Note: the PDK is modified. The flow below ran on IHP SG13G2 with a modified .lib file, in which the cells' delays, pin capacitances and power were randomly rescaled. The results are therefore not those of the original IHP SG13G2. The other PDK files (.lef, .gds, wire RC) are unchanged.

File: src/rtl/pmem_scheduler.sv
// rtl/pmem_scheduler.sv - shares the cacheline-adaptor port between I-cache, D-cache and I-prefetcher
// Optional: define PMEM_PF_COALESCE_EN to let an I-cache miss piggyback on an in-flight prefetch of the same line.
module pmem_scheduler #(
    parameter int STARVE_LIMIT = 4,
    parameter int CNT_W        = 3
) (
    input  logic         clk,
    input  logic         rst,
    input  logic         ic_read,
    input  logic [31:0]  ic_address,
    output logic [255:0] ic_rdata,
    output logic         ic_resp,
    input  logic         dc_read,
    input  logic         dc_write,
    input  logic [31:0]  dc_address,
    input  logic [255:0] dc_wdata,
    output logic [255:0] dc_rdata,
    output logic         dc_resp,
    input  logic         pf_read,
    input  logic [31:0]  pf_address,
    output logic [255:0] pf_rdata,
    output logic         pf_resp,
    output logic         mem_read,
    output logic         mem_write,
    output logic [31:0]  mem_address,
    output logic [255:0] mem_wdata,
    input  logic [255:0] mem_rdata,
    input  logic         mem_resp
);

    localparam logic [CNT_W-1:0] AGE_MAX = CNT_W'(STARVE_LIMIT);

    typedef enum logic [2:0] {IDLE, GNT_IC, GNT_DR, GNT_DW, GNT_PF} state_t;

    state_t           state, state_next;
    logic [CNT_W-1:0] age_cnt, age_cnt_next;
    logic [31:0]      grant_address;
    logic             launch;
    logic             done;
    logic             coalesce_hit;

`ifdef PMEM_PF_COALESCE_EN
    // mem_address holds the prefetch line for the whole GNT_PF tenure
    assign coalesce_hit = (state == GNT_PF) && ic_read &&
                          (ic_address[31:5] == mem_address[31:5]);
`else
    assign coalesce_hit = 1'b0;
`endif

    always_comb begin
        state_next = state;
        case (state)
            IDLE: begin
                if (ic_read && (age_cnt == AGE_MAX)) state_next = GNT_IC;
                else if (dc_write)                   state_next = GNT_DW;
                else if (dc_read)                    state_next = GNT_DR;
                else if (ic_read)                    state_next = GNT_IC;
                else if (pf_read)                    state_next = GNT_PF;
            end
            default: begin
                if (mem_resp) state_next = IDLE;
            end
        endcase
    end

    always_comb begin
        grant_address = 32'h0;
        case (state_next)
            GNT_IC:         grant_address = ic_address;
            GNT_DR, GNT_DW: grant_address = dc_address;
            GNT_PF:         grant_address = pf_address;
            default:        grant_address = 32'h0;
        endcase
    end

    assign launch = (state == IDLE) && (state_next != IDLE);
    assign done   = (state != IDLE) && mem_resp;

    // Aging only tracks D grants taken while an I-fetch is actually waiting
    always_comb begin
        age_cnt_next = age_cnt;
        if (!ic_read)
            age_cnt_next = '0;
        else if (launch && (state_next == GNT_IC))
            age_cnt_next = '0;
        else if (launch && ((state_next == GNT_DR) || (state_next == GNT_DW)) && (age_cnt < AGE_MAX))
            age_cnt_next = age_cnt + CNT_W'(1);
        else if (coalesce_hit && mem_resp)
            age_cnt_next = '0;
    end

    always_ff @(posedge clk or posedge rst) begin
        if (rst) begin
            state       <= IDLE;
            age_cnt     <= '0;
            mem_read    <= 1'b0;
            mem_write   <= 1'b0;
            mem_address <= 32'h0;
            mem_wdata   <= '0;
        end else begin
            state   <= state_next;
            age_cnt <= age_cnt_next;
            if (launch) begin
                mem_read    <= (state_next != GNT_DW);
                mem_write   <= (state_next == GNT_DW);
                mem_address <= grant_address & 32'hFFFF_FFE0;
                mem_wdata   <= (state_next == GNT_DW) ? dc_wdata : '0;
            end else if (done) begin
                mem_read  <= 1'b0;
                mem_write <= 1'b0;
            end
        end
    end

    assign ic_resp = mem_resp && ((state == GNT_IC) || coalesce_hit);
    assign dc_resp = mem_resp && ((state == GNT_DR) || (state == GNT_DW));
    assign pf_resp = mem_resp && (state == GNT_PF);

    assign ic_rdata = ic_resp ? mem_rdata : '0;
    assign dc_rdata = dc_resp ? mem_rdata : '0;
    assign pf_rdata = pf_resp ? mem_rdata : '0;

endmodule

File: config.mk
export PLATFORM = ihp-sg13g2
export DESIGN_NAME = pmem_scheduler
export DESIGN_NICKNAME = d
export VERILOG_FILES = /design/src/rtl/pmem_scheduler.sv
export SDC_FILE = /design/constraint.sdc
export NUM_CORES = 1
export LEC_CHECK = 0
export BUFFER_PORTS_ARGS = -buffer_cell sg13g2_buf_4
export CAP_MARGIN = 5
export CORE_AREA = 20 20 559 562
export DETAILED_ROUTE_END_ITERATION = 6
export DIE_AREA = 0 0 579 582
export LIB_FILES = /design/modified/sg13g2_stdcell_typ_1p20V_25C.lib
export PLACE_DENSITY = 0.34
export RECOVER_POWER = 50
export SETUP_SLACK_MARGIN = 0.5
export SLEW_MARGIN = 40
export SYNTH_ARGS = -nofsm -noshare
export SYNTH_HDL_FRONTEND = slang
export SYNTH_SLANG_ARGS = --single-unit
File: constraint.sdc
create_clock -name clk -period 5.7 [get_ports clk]
set_input_delay 0.855 -clock clk [delete_from_list [all_inputs] [get_ports clk]]
set_output_delay 0.855 -clock clk [all_outputs]
set_load 0.02 [all_outputs]
File: ihp-sg13g2_excerpts/config.mk
# Excerpt of ihp-sg13g2/config.mk
# A value set with ?= is a default, which the design's own settings replace.
export DONT_USE_CELLS += \
sg13g2_lgcp_1 \
sg13g2_sighold \
sg13g2_slgcp_1 \
sg13g2_dfrbp_2
export IO_PLACER_V ?= Metal2
export IO_PLACER_H ?= Metal3
export CORE_MARGIN ?= 17.5
export PLACE_DENSITY ?= 0.65
export MIN_ROUTING_LAYER    ?= Metal2
export MAX_ROUTING_LAYER    ?= Metal5
File: ihp-sg13g2_excerpts/tech.lef
# Excerpt of ihp-sg13g2/lef/sg13g2_tech.lef
LAYER Metal1
  TYPE ROUTING ;
  DIRECTION HORIZONTAL ;
  PITCH 0.42 ;
  WIDTH 0.16 ;
END Metal1
LAYER Metal2
  TYPE ROUTING ;
  DIRECTION VERTICAL ;
  PITCH 0.48 ;
  WIDTH 0.20 ;
END Metal2
LAYER Metal3
  TYPE ROUTING ;
  DIRECTION HORIZONTAL ;
  PITCH 0.42 ;
  WIDTH 0.20 ;
END Metal3
LAYER Metal4
  TYPE ROUTING ;
  DIRECTION VERTICAL ;
  PITCH 0.48 ;
  WIDTH 0.20 ;
END Metal4
LAYER Metal5
  TYPE ROUTING ;
  DIRECTION HORIZONTAL ;
  PITCH 0.42 ;
  WIDTH 0.20 ;
END Metal5
# Excerpt of ihp-sg13g2/lef/sg13g2_stdcell.lef
SITE CoreSite
  CLASS CORE ;
  SIZE 0.48 BY 3.78 ;
END CoreSite
File: ihp-sg13g2_excerpts/setRC.tcl
# Excerpt of ihp-sg13g2/setRC.tcl
# Resistance in kohm and capacitance in pF, per um of wire. Final timing uses extracted values instead.
set_layer_rc -layer Metal2 -resistance 2.53519E-03 -capacitance 1.69121E-04
set_layer_rc -layer Metal3 -resistance 1.54329E-03 -capacitance 1.82832E-04
set_layer_rc -layer Metal4 -resistance 6.31424E-04 -capacitance 1.66454E-04
set_layer_rc -layer Metal5 -resistance 6.84051E-04 -capacitance 8.57431E-05
set_wire_rc -signal -resistance 2.07259E-03 -capacitance 1.73072E-04
set_wire_rc -clock -resistance 2.48603E-03 -capacitance 1.44812E-04
File: ihp-sg13g2_excerpts/modified/cells.lib
/* modified .lib: these are not the original PDK's values */
/* Excerpt of the modified library that the flow read. Cells: for some kinds of gate, the type with
   the most instances after synthesis of run 1. Some cells of the worst setup path after synthesis
   of run 1 are included. Some of that path's arcs have their delay table, with only the index
   points near the path's slews and loads. Further tables are examples, with their first few index
   points only. Other cells, attributes and tables are omitted. */
/* /design/modified/sg13g2_stdcell_typ_1p20V_25C.lib (modified) */
library (sg13g2_stdcell_typ_1p20V_25C) {
  delay_model : table_lookup;
  capacitive_load_unit (1,pf);
  leakage_power_unit : "1pW";
  time_unit : "1ns";
  voltage_unit : "1V";
  nom_voltage : 1.2;
  power_lut_template (POWER_7x7ds1) {
    variable_1 : input_transition_time;
    variable_2 : total_output_net_capacitance;
  }
  lu_table_template (TIMING_DELAY_7x7ds1) {
    variable_1 : input_net_transition;
    variable_2 : total_output_net_capacitance;
  }
  power_lut_template (passive_POWER_7x1ds1) {
    variable_1 : input_transition_time;
  }
  cell (sg13g2_a221oi_1) {
    area : 14.5152;
    cell_leakage_power : 220.998;
    pin (Y) {
      direction : "output";
      function : "!((A1*A2)+(B1*B2)+C1)";
      timing () {
        related_pin : "A1";
        timing_sense : negative_unate;
        timing_type : combinational;
        cell_rise (TIMING_DELAY_7x7ds1) {
          index_1 ("0.0186, 0.0966");
          index_2 ("0.001, 0.0234, 0.039");
          values ( \
            "0.119605, 0.344232, 0.498312", \
            "0.151353, 0.378336, 0.532799" \
          );
        }
      }
    }
    pin (A1) {
      direction : "input";
      capacitance : 0.0034412;
    }
    pin (A2) {
      direction : "input";
      capacitance : 0.00348287;
    }
    pin (B1) {
      direction : "input";
      capacitance : 0.00339245;
    }
    pin (B2) {
      direction : "input";
      capacitance : 0.00350388;
    }
    pin (C1) {
      direction : "input";
      capacitance : 0.00331284;
    }
  }
  cell (sg13g2_and2_1) {
    area : 9.072;
    cell_leakage_power : 236.689;
    pin (X) {
      direction : "output";
      function : "(A*B)";
      timing () {
        related_pin : "B";
        timing_sense : positive_unate;
        timing_type : combinational;
        cell_rise (TIMING_DELAY_7x7ds1) {
          index_1 ("0.0186, 0.0966");
          index_2 ("0.001, 0.0234");
          values ( \
            "0.051731, 0.101986", \
            "0.0743009, 0.125132" \
          );
        }
      }
      internal_power () {
        related_pin : "B";
        rise_power (POWER_7x7ds1) {
          index_1 ("0.0186, 0.0966");
          index_2 ("0.001, 0.0234");
          values ( \
            "0.00532401, 0.00559822", \
            "0.00515604, 0.00540151" \
          );
        }
      }
    }
    pin (A) {
      direction : "input";
      capacitance : 0.00213575;
    }
    pin (B) {
      direction : "input";
      capacitance : 0.00213034;
    }
  }
  cell (sg13g2_buf_1) {
    area : 7.2576;
    cell_leakage_power : 175.404;
    pin (X) {
      direction : "output";
      function : "A";
      timing () {
        related_pin : "A";
        timing_sense : positive_unate;
        timing_type : combinational;
        cell_rise (TIMING_DELAY_7x7ds1) {
          index_1 ("0.0186, 0.0966, 0.174, 0.3294");
          index_2 ("0.001, 0.0234, 0.039, 0.0648");
          values ( \
            "0.0362817, 0.08418, 0.11599, 0.168498", \
            "0.0605712, 0.108936, 0.140799, 0.193224", \
            "0.0757652, 0.124669, 0.15647, 0.208984", \
            "0.0970228, 0.147974, 0.179716, 0.231992" \
          );
        }
      }
    }
    pin (A) {
      direction : "input";
      capacitance : 0.00233129;
    }
  }
  cell (sg13g2_dfrbpq_1) {
    area : 48.9888;
    cell_leakage_power : 689.197;
    pin (Q) {
      direction : "output";
      function : "IQ";
      timing () {
        related_pin : "CLK";
        timing_sense : non_unate;
        timing_type : rising_edge;
        cell_rise (TIMING_DELAY_7x7ds1) {
          index_1 ("0.0186, 0.0966");
          index_2 ("0.001, 0.0234");
          values ( \
            "0.175069, 0.248143", \
            "0.217149, 0.290866" \
          );
        }
      }
    }
    pin (CLK) {
      direction : "input";
      capacitance : 0.00238192;
      internal_power () {
        rise_power (passive_POWER_7x1ds1) {
          index_1 ("0.0186, 0.0966, 0.174");
          values ( \
            "0.0101631, 0.00980766, 0.00983195" \
          );
        }
      }
    }
    pin (D) {
      direction : "input";
      capacitance : 0.00122087;
    }
    pin (RESET_B) {
      direction : "input";
      capacitance : 0.00437453;
    }
    ff (IQ,IQN) {
      clear : "RESET_B'";
      clocked_on : "CLK";
      next_state : "D";
    }
  }
  cell (sg13g2_inv_1) {
    area : 5.4432;
    cell_leakage_power : 111.516;
    pin (Y) {
      direction : "output";
      function : "!(A)";
    }
    pin (A) {
      direction : "input";
      capacitance : 0.0029248;
    }
  }
  cell (sg13g2_inv_4) {
    area : 10.8864;
    pin (Y) {
      direction : "output";
      function : "!(A)";
      timing () {
        related_pin : "A";
        timing_sense : negative_unate;
        timing_type : combinational;
        cell_fall (TIMING_DELAY_7x7ds1) {
          index_1 ("0.0186, 0.0966, 0.174");
          index_2 ("0.001, 0.0936");
          values ( \
            "0.0117105, 0.0519223", \
            "0.0230258, 0.0847274", \
            "0.0287524, 0.109171" \
          );
        }
      }
    }
    pin (A) {
      direction : "input";
      capacitance : 0.0114455;
    }
  }
  cell (sg13g2_nand3_1) {
    area : 9.072;
    cell_leakage_power : 98.5188;
    pin (Y) {
      direction : "output";
      function : "!(A*B*C)";
      timing () {
        related_pin : "A";
        timing_sense : negative_unate;
        timing_type : combinational;
        cell_rise (TIMING_DELAY_7x7ds1) {
          index_1 ("0.0186, 0.0966, 0.174");
          index_2 ("0.001, 0.0234");
          values ( \
            "0.0299738, 0.104583", \
            "0.0576742, 0.154871", \
            "0.0714197, 0.194832" \
          );
        }
      }
    }
    pin (A) {
      direction : "input";
      capacitance : 0.00336933;
    }
    pin (B) {
      direction : "input";
      capacitance : 0.0035211;
    }
    pin (C) {
      direction : "input";
      capacitance : 0.00348563;
    }
  }
  cell (sg13g2_nor2_1) {
    area : 7.2576;
    cell_leakage_power : 168.335;
    pin (Y) {
      direction : "output";
      function : "!(A+B)";
    }
    pin (A) {
      direction : "input";
      capacitance : 0.00325353;
    }
    pin (B) {
      direction : "input";
      capacitance : 0.00312339;
    }
  }
  cell (sg13g2_nor4_1) {
    area : 10.8864;
    pin (Y) {
      direction : "output";
      function : "!(A+B+C+D)";
      timing () {
        related_pin : "D";
        timing_sense : negative_unate;
        timing_type : combinational;
        cell_rise (TIMING_DELAY_7x7ds1) {
          index_1 ("0.0186, 0.0966");
          index_2 ("0.001, 0.0234");
          values ( \
            "0.0848261, 0.405414", \
            "0.113931, 0.43573" \
          );
        }
      }
    }
    pin (A) {
      direction : "input";
      capacitance : 0.00319582;
    }
    pin (B) {
      direction : "input";
      capacitance : 0.00321321;
    }
    pin (C) {
      direction : "input";
      capacitance : 0.00318039;
    }
    pin (D) {
      direction : "input";
      capacitance : 0.00303087;
    }
  }
  cell (sg13g2_o21ai_1) {
    area : 9.072;
    cell_leakage_power : 241.882;
    pin (Y) {
      direction : "output";
      function : "!((A1+A2)*B1)";
      timing () {
        related_pin : "A1";
        timing_sense : negative_unate;
        timing_type : combinational;
        cell_rise (TIMING_DELAY_7x7ds1) {
          index_1 ("0.0186, 0.0966, 0.174");
          index_2 ("0.001, 0.0234, 0.039");
          values ( \
            "0.0614942, 0.205737, 0.304505", \
            "0.0877204, 0.235549, 0.334578", \
            "0.104773, 0.261064, 0.360455" \
          );
        }
      }
      internal_power () {
        related_pin : "B1";
        rise_power (POWER_7x7ds1) {
          index_1 ("0.0186, 0.0966, 0.174");
          index_2 ("0.001, 0.0234");
          values ( \
            "0.00138091, 0.00179967", \
            "0.00125586, 0.00160722", \
            "0.00137676, 0.00148926" \
          );
        }
      }
    }
    pin (A1) {
      direction : "input";
      capacitance : 0.0032704;
    }
    pin (A2) {
      direction : "input";
      capacitance : 0.00324038;
    }
    pin (B1) {
      direction : "input";
      capacitance : 0.00311334;
    }
  }
  cell (sg13g2_or3_1) {
    area : 12.7008;
    cell_leakage_power : 173.131;
    pin (X) {
      direction : "output";
      function : "(A+B+C)";
      timing () {
        related_pin : "A";
        timing_sense : positive_unate;
        timing_type : combinational;
        cell_rise (TIMING_DELAY_7x7ds1) {
          index_1 ("0.0186, 0.0966, 0.174");
          index_2 ("0.001, 0.0234, 0.039");
          values ( \
            "0.0581008, 0.118977, 0.158316", \
            "0.0948978, 0.156129, 0.195432", \
            "0.119915, 0.182129, 0.221398" \
          );
        }
      }
    }
    pin (A) {
      direction : "input";
      capacitance : 0.00207538;
    }
    pin (B) {
      direction : "input";
      capacitance : 0.0020221;
    }
    pin (C) {
      direction : "input";
      capacitance : 0.00192246;
    }
  }
  cell (sg13g2_tielo) {
    area : 7.2576;
    cell_leakage_power : 63.0543;
    pin (L_LO) {
      direction : "output";
      function : "0";
    }
  }
  cell (sg13g2_xnor2_1) {
    area : 14.5152;
    cell_leakage_power : 405.115;
    pin (Y) {
      direction : "output";
      function : "!(A^B)";
      timing () {
        related_pin : "A";
        timing_sense : non_unate;
        timing_type : combinational;
        cell_rise (TIMING_DELAY_7x7ds1) {
          index_1 ("0.0186, 0.0966, 0.174");
          index_2 ("0.001, 0.0234, 0.039");
          values ( \
            "0.0549401, 0.188279, 0.27911", \
            "0.0827572, 0.220769, 0.311968", \
            "0.100038, 0.248831, 0.340817" \
          );
        }
      }
    }
    pin (A) {
      direction : "input";
      capacitance : 0.004385;
    }
    pin (B) {
      direction : "input";
      capacitance : 0.00396888;
    }
  }
}
The following results are with the modified .lib, not the original.
* Cells and area after synthesis of run 1, for the excerpt's cell types *
cells by type
  cell              count  total area (um2)
  and2_1            770    6985.4
  inv_1             292    1589.4
  dfrbpq_1          291    14255.7
  o21ai_1           260    2358.7
  nand3_1           258    2340.6
  buf_1             129    936.2
  a221oi_1          31     450.0
  nor2_1            5      36.3
  xnor2_1           2      29.0
  or3_1             1      12.7
  inv_4             1      10.9
  nor4_1            1      10.9
  tielo             1      7.3
  other types (14)  192    2502.9
  all cells         2234   31526.0

* Worst setup path after synthesis of run 1, arc by arc *
No wires, ideal clock.

start of the path
  kind = input port to output port
  arrival at the input port = 0.8550 ns

arc by arc
  cell    timing arc  edges         input transition (ns)  load capacitance (pF)  cell delay (ns)
  inv_4   A to Y      rise to fall  0.0000                 0.0325                 0.0209
  nor4_1  D to Y      fall to rise  0.0197                 0.0024                 0.1047
  buf_1   A to X      rise to rise  0.1226                 0.0118                 0.0891
  buf_1   A to X      rise to rise  0.0440                 0.0236                 0.0927
  buf_1   A to X      rise to rise  0.0764                 0.0218                 0.0990
  and2_1  B to X      rise to rise  0.0712                 0.0200                 0.1099

at the end point
  data arrival time = 1.3713 ns
  data required time = 4.8450 ns
  setup slack = 3.4737 ns

The following results are with the modified .lib, not the original.
==> results of run 1 <==
cells in the mapped netlist, types with 11 or more instances:
| master | instances | area, um2 |
|---|---|---|
| sg13g2_and2_1 | 770 | 6990 |
| sg13g2_inv_1 | 292 | 1590 |
| sg13g2_dfrbpq_1 | 291 | 14300 |
| sg13g2_o21ai_1 | 260 | 2360 |
| sg13g2_nand3_1 | 258 | 2340 |
| sg13g2_buf_1 | 129 | 936 |
| sg13g2_buf_2 | 49 | 445 |
| sg13g2_a21o_1 | 31 | 394 |
| sg13g2_a221oi_1 | 31 | 450 |
| sg13g2_a22oi_1 | 27 | 293 |
| sg13g2_buf_4 | 27 | 392 |
| sg13g2_nand4_1 | 27 | 294 |
| sg13g2_buf_16 | 11 | 499 |
final cells by class:
type,count,area [um2],share of cell area (%)
multi-input combinational,1433,13400,24.4
sequential,291,14300,26.0
inverter,293,1600,2.91
timing repair buffer,1987,23400,42.6
antenna,1,5.44,0.00991
tie,5,36.3,0.0661
clock buffer,51,2260,4.11
final timing paths:
check,startpoint,endpoint,slack (ps),cells after the start
setup / recovery,mem_resp,dc_rdata[206],2410,10
min in group asynchronous,rst,mem_wdata[40]$_DFFE_PP0P_,1110,2
setup reg to reg,age_cnt[0]$_DFFE_PP0P_,mem_wdata[8]$_DFFE_PP0P_,2910,10
max in group asynchronous,rst,mem_wdata[128]$_DFFE_PP0P_,3480,9
hold / removal,mem_wdata[4]$_DFFE_PP0P_,mem_wdata[4]$_DFFE_PP0P_,300,2
hold reg to reg,mem_wdata[4]$_DFFE_PP0P_,mem_wdata[4]$_DFFE_PP0P_,300,2
cells in the final DEF (no fill, tap or decap), drive strengths merged:
master          n
antennanp       1
nand2b          1
nand2           6
nor2            7
xnor2           2
buf          2037
a22oi          27
dfrbpq        291
and2          770
dlygate4sd2     1
o21ai         260
a21o           31
nand3         258
nor4            1
inv           293
nor3            4
nand4          27
tielo           5
a21oi           6
or3             1
a221oi         31
nor2b           1
report_power, final:
| group | total (mW) | internal (mW) | switching [mW] |
|---|---|---|---|
| Sequential | 4.08 | 3.76 | 0.319 |
| Clock | 1.86 | 1.16 | 0.685 |
| Combinational | 4.85 | 1.41 | 3.44 |
registers in the layout (all words and copies together), names as in the netlist:
register / flops
age_cnt: 3
state: 3
mem_address: 27
mem_wdata: 256
mem_read: 1
mem_write: 1
routing by layer:
metal / vias to the layer above / part of all wire (%) / routed length (um)
Metal1: 11000 / - / -
Metal3: 583 / 48 / 135000
Metal2: 12000 / 48 / 135000
Metal5: - / 0.29 / 819
Metal4: 26 / 3.5 / 9760
logic make-up (layout without fill, tap and decap cells):
group / Yosys count / in the layout
and+or+nand+nor: 1076 / 1076
buffers and inverters: 509 / 2331
AOI/OAI and AO/OA: 355 / 355
other: 1 / 6
DFF: 291 / 291
xor gates and xnor gates: 2 / 2
worst reg2reg max path, stage by stage, from the launching register on:
cell,delay [ps]
sg13g2_dfrbpq_1,230
sg13g2_nor2_2,140
sg13g2_a21oi_1,410
sg13g2_a21oi_1,690
sg13g2_buf_1,310
sg13g2_buf_1,190
sg13g2_buf_1,170
sg13g2_buf_1,160
sg13g2_buf_1,140
sg13g2_nand3_1,150
sg13g2_o21ai_1,50
==> results.toml, run 1 <==
[setup_path]
crit_path_cell_trace = "buf_4 > inv_4 > nor3_1 > buf_2 > buf_1 > buf_1 > buf_1 > buf_1 > and2_1 > buf_4"
startpoint_type = "primary input"
cpMostUsedCell = "sg13g2_buf_1"
timing.critical_path.arrival_ps = 2430
critPathKind = "in2out"
crit_path_top_delay_cell = "sg13g2_nor3_1"
critical_path_required_ps = 4850
critical_path_buffers_and_inverters = 8
cp-end-kind = "output port"
timing.critical_path.max_delay_family = "buffers and inverters"
max_stage_delay_ps = 610
critical_path_peak_fanout = 8

[die]
floorplan.initialDensity_pct = 10.9
floorplan.io_pins = 1676
die_area_um2 = 337000
row_count = 142
coreArea_um2 = 289000
die-height_um = 582
die-width_um = 579
tap_cells = 0

[drt]
vias = 23500
drt_first_iter_violations = 1498
drc_viols = 0
wl_per_cell_um = 69.0
detail_route.vias_per_cell = 5.80
antenna_violating_nets_post_route = 0
route.final.wire_length_um = 280000
first_pass_iteration_count_of_the_detailed_router = 4

[yosys]
synthDistinctLibCells = 27
synthFlopType = "sg13g2_dfrbpq_1"
synth-simple-area-share_pct = 31.1
syn-instance-count = 2234
muxShareOfSynthArea_pct = 0
synthesis.area_um2 = 31500
post_synth_xor_area_fraction_pct = 0.0921
yosysWarningCount = 1
synth-compound-area-share_pct = 11.3
main_combinational_cell_family_by_area_after_synthesis = "simple AND/OR/NAND/NOR gates"
synth_seq_area_share_pct = 45.2
syn-mean-instance-area_um2 = 14.1
synth.ff_latch_count = 291

[clock_network]
clock_latency_ps = 210
postCtsSetupBuffers = 0
tritoncts = "built"
worst_setup_hold_path_clk_slew_ps = 20
cts_made_buffers = 46
clock_tree.buffer_depth = 3
cts_sinks = 291
htree_num_levels = 3
clock-root-buffer = "sg13g2_buf_16"
ctsHoldBuffers = 0
number_of_gates_resized_after_cts = 0

[sta]
fin_hold_ws_ps = 298
post-route-worst-setup-slack_ps = 2410
final-setup-viol-count = 0
final.setup_skew_ps = 9.86
rsz0062_at_grt = "no"
layout_min_cycle_time_ps = 3290
min_period_over_period_pct = 57.7
relSlewSlack_pct = 67.8
timing.final.hold_violations = 0
worst_slew_pin_slew_ps = 806
max_clock_freq_ghz = 0.304
fanout_violations = 0
drv_slew = 0
setup_tns_ps = 0

[global_route]
grt_use_metal2_pct = 22.7
grt_util_metal4_pct = 0.914
global_route.overflow_total = 0
via_count_of_the_first_global_routing_pass = 24500
wire_length_of_the_first_global_routing_pass_um = 338000
grt_util_all_layers_pct = 10.2
global_route.usage.metal3_pct = 17.6
antenna_violations_before_repair = 10
maximum_number_of_pins_on_one_net_before_global_route_repair = 9
top_usage_layer = "Metal2"

[place]
placement.cell_area_um2 = 55700
gpl.final_weighted_congestion = 0.734
portBuffers = 1655
preCtsSetupSlack_ps = 2150
detailedPlacementHpwl_um = 258000
post-place-cells = 4009

[finish]
final_core_utilization_pct = 19.0
layout-drive-gt1-share_pct = 31.7
final_cell_area_um2 = 54900
fin_nets = 4672
instances_no_fill = 4061
layout-area-overhead-vs-synth_pct = 74.2
final.fill_count = 21200

[power]
power_leakage_nw = 16800
power.ir.vdd_worst_mv = 2.85
powerDensity_nw_per_um2 = 196
totalPowerFinal_mw = 10.8

[outcome]
outcome = "complete, no violations"

[hold_path]
min_path_type = "reg2reg"

[flow_run]
timing.max_cap.violations = 0
(Power assumes the default switching activity.)
==> inputs of run 2 (changes only) <==
--- a/config.mk
+++ b/config.mk
@@ -7,11 +7,11 @@
 export LEC_CHECK = 0
 export BUFFER_PORTS_ARGS = -buffer_cell sg13g2_buf_4
 export CAP_MARGIN = 5
-export CORE_AREA = 20 20 559 562
+export CORE_AREA = 20 20 549 552
 export DETAILED_ROUTE_END_ITERATION = 6
-export DIE_AREA = 0 0 579 582
+export DIE_AREA = 0 0 569 572
 export LIB_FILES = /design/modified/sg13g2_stdcell_typ_1p20V_25C.lib
-export PLACE_DENSITY = 0.34
+export PLACE_DENSITY = 0.36
 export RECOVER_POWER = 50
 export SETUP_SLACK_MARGIN = 0.5
 export SLEW_MARGIN = 40
==> constraint.sdc (replaced) <==
create_clock -name clk -period 2.71 [get_ports clk]
set_input_delay 0.4065 -clock clk [delete_from_list [all_inputs] [get_ports clk]]
set_output_delay 0.4065 -clock clk [all_outputs]
set_load 0.02 [all_outputs]
The following results are with the modified .lib, not the original.
==> results.toml, run 2 (synthesized netlist as in run 1, its figures left out) <==
[setup_path]
timing.critical_path.max_delay_family = "buffers and inverters"
critical_path_peak_fanout = 8
timing.critical_path.arrival_ps = 1780
crit_path_cell_trace = "buf_4 > inv_4 > buf_1 > nor4_1 > buf_1 > buf_1 > buf_1 > buf_1 > buf_1 > and2_1 > buf_4"
crit_path_top_delay_cell = "sg13g2_buf_1"
max_stage_delay_ps = 320
cp-end-kind = "output port"
cpMostUsedCell = "sg13g2_buf_1"
critical_path_required_ps = 2300
critical_path_buffers_and_inverters = 9
startpoint_type = "primary input"
critPathKind = "in2out"

[die]
tap_cells = 0
row_count = 140
die-width_um = 569
die-height_um = 572
coreArea_um2 = 280000
floorplan.io_pins = 1676
die_area_um2 = 325000
floorplan.initialDensity_pct = 11.3

[finish]
final_core_utilization_pct = 19.7
largest_register_ff_count = 256
largest_register = "mem_wdata"
most_frequent_cells_in_the_layout = "1244 x sg13g2_buf_4, 770 x sg13g2_and2_1, 755 x sg13g2_buf_1, 292 x sg13g2_inv_1, 291 x sg13g2_dfrbpq_1"
layout-area-overhead-vs-synth_pct = 75.0
layout-drive-gt1-share_pct = 32.0
fin_nets = 4692
layout_top_registers = "mem_wdata (256), mem_address (27)"
layout_commonest_cell = "sg13g2_buf_4"
instances_no_fill = 4083

[sta]
min_period_over_period_pct = 80.6
relSlewSlack_pct = 79.1
max_clock_freq_ghz = 0.458
layout_min_cycle_time_ps = 2180
post-route-worst-setup-slack_ps = 526
timing.final.hold_violations = 0
worst_slew_pin_slew_ps = 523
final-setup-viol-count = 0
fanout_violations = 0
rsz0062_at_grt = "no"
setup_tns_ps = 0
drv_slew = 0
final.setup_skew_ps = 12.6

[drt]
antenna_violating_nets_post_route = 0
drt_first_iter_violations = 1963
detail_route.vias_per_cell = 5.93
vias = 24200
first_pass_iteration_count_of_the_detailed_router = 5
drc_viols = 0
wl_per_cell_um = 68.3
route.final.wire_length_um = 279000

[global_route]
global_route.overflow_total = 0
grt_util_all_layers_pct = 10.6
maximum_number_of_pins_on_one_net_before_global_route_repair = 9
antenna_violations_before_repair = 12
wire_length_of_the_first_global_routing_pass_um = 338000
via_count_of_the_first_global_routing_pass = 24200

[place]
portBuffers = 1655
post-place-cells = 4029
detailedPlacementHpwl_um = 256000
gpl.final_weighted_congestion = 0.747
preCtsSetupSlack_ps = 603

[power]
totalPowerFinal_mw = 22.7
power.ir.vdd_worst_mv = 6.50
power_leakage_nw = 16100
powerDensity_nw_per_um2 = 410

[clock_network]
clock_tree.buffer_depth = 3
tritoncts = "built"
cts_sinks = 291
clock_latency_ps = 210
cts_made_buffers = 46
worst_setup_hold_path_clk_slew_ps = 20
htree_num_levels = 3
clock-root-buffer = "sg13g2_buf_16"

[outcome]
outcome = "complete, no violations"

[hold_path]
min_path_type = "reg2reg"

[flow_run]
timing.max_cap.violations = 0
[run 2: worst min-delay path, stage by stage (launching register included)]
cell and delay (ps):
sg13g2_dfrbpq_1 190, sg13g2_inv_1 20, sg13g2_o21ai_1 40
[run 2: final cells by class]
class	count	area [um2]
antenna	2	10.9
clock buffer	52	2260
fill	20300	224000
inverter	293	1600
multi-input combinational	1433	13400
sequential	291	14300
tie	5	36.3
timing repair buffer	2007	23600
[run 2: final timing paths]
check | from | end | slack [ps] | cells after the start
max in group asynchronous | rst | mem_wdata[97]$_DFFE_PP0P_ | 1300 | 6
min reg2reg | mem_wdata[246]$_DFFE_PP0P_ | mem_wdata[246]$_DFFE_PP0P_ | 300 | 2
max reg2reg | age_cnt[0]$_DFFE_PP0P_ | mem_wdata[187]$_DFFE_PP0P_ | 560 | 10
min in group asynchronous | rst | mem_wdata[55]$_DFFE_PP0P_ | 750 | 3
min | mem_wdata[246]$_DFFE_PP0P_ | mem_wdata[246]$_DFFE_PP0P_ | 300 | 2
max | mem_resp | pf_rdata[65] | 530 | 11
[run 2: repair_timing]
item	CTS	global route
hold buffers	0	0
resized for setup	0	1
setup buffers	0	0
hold endpoints to repair	0	0
endpoints found under the setup margin	0	8
[run 2: stage by stage]
stage | area, um2 | hold WS (ps)
4_1_cts | 58200 | 282
5_1_grt | 55200 | 235
6_report | 55200 | 299
2_1_floorplan | 31600 | 296
3_3_place_gp | 56000 | 299
3_5_place_dp | 56000 | 300
[run 2: report_power, final]
part	total (mW)	internal [mW]	switching, mW
logic	10.2	2.99	7.18
registers	8.59	7.91	0.675
clock network	3.89	2.44	1.44
total	22.7	13.3	9.30
[run 2: metal layers]
metal | global-route usage [%] | part of all wire (%) | routed length (um)
Metal3 | 18.0 | 47 | 132000
Metal2 | 23.3 | 47 | 130000
Metal5 | 0.231 | 0.66 | 1840
Metal4 | 1.35 | 5.4 | 15000
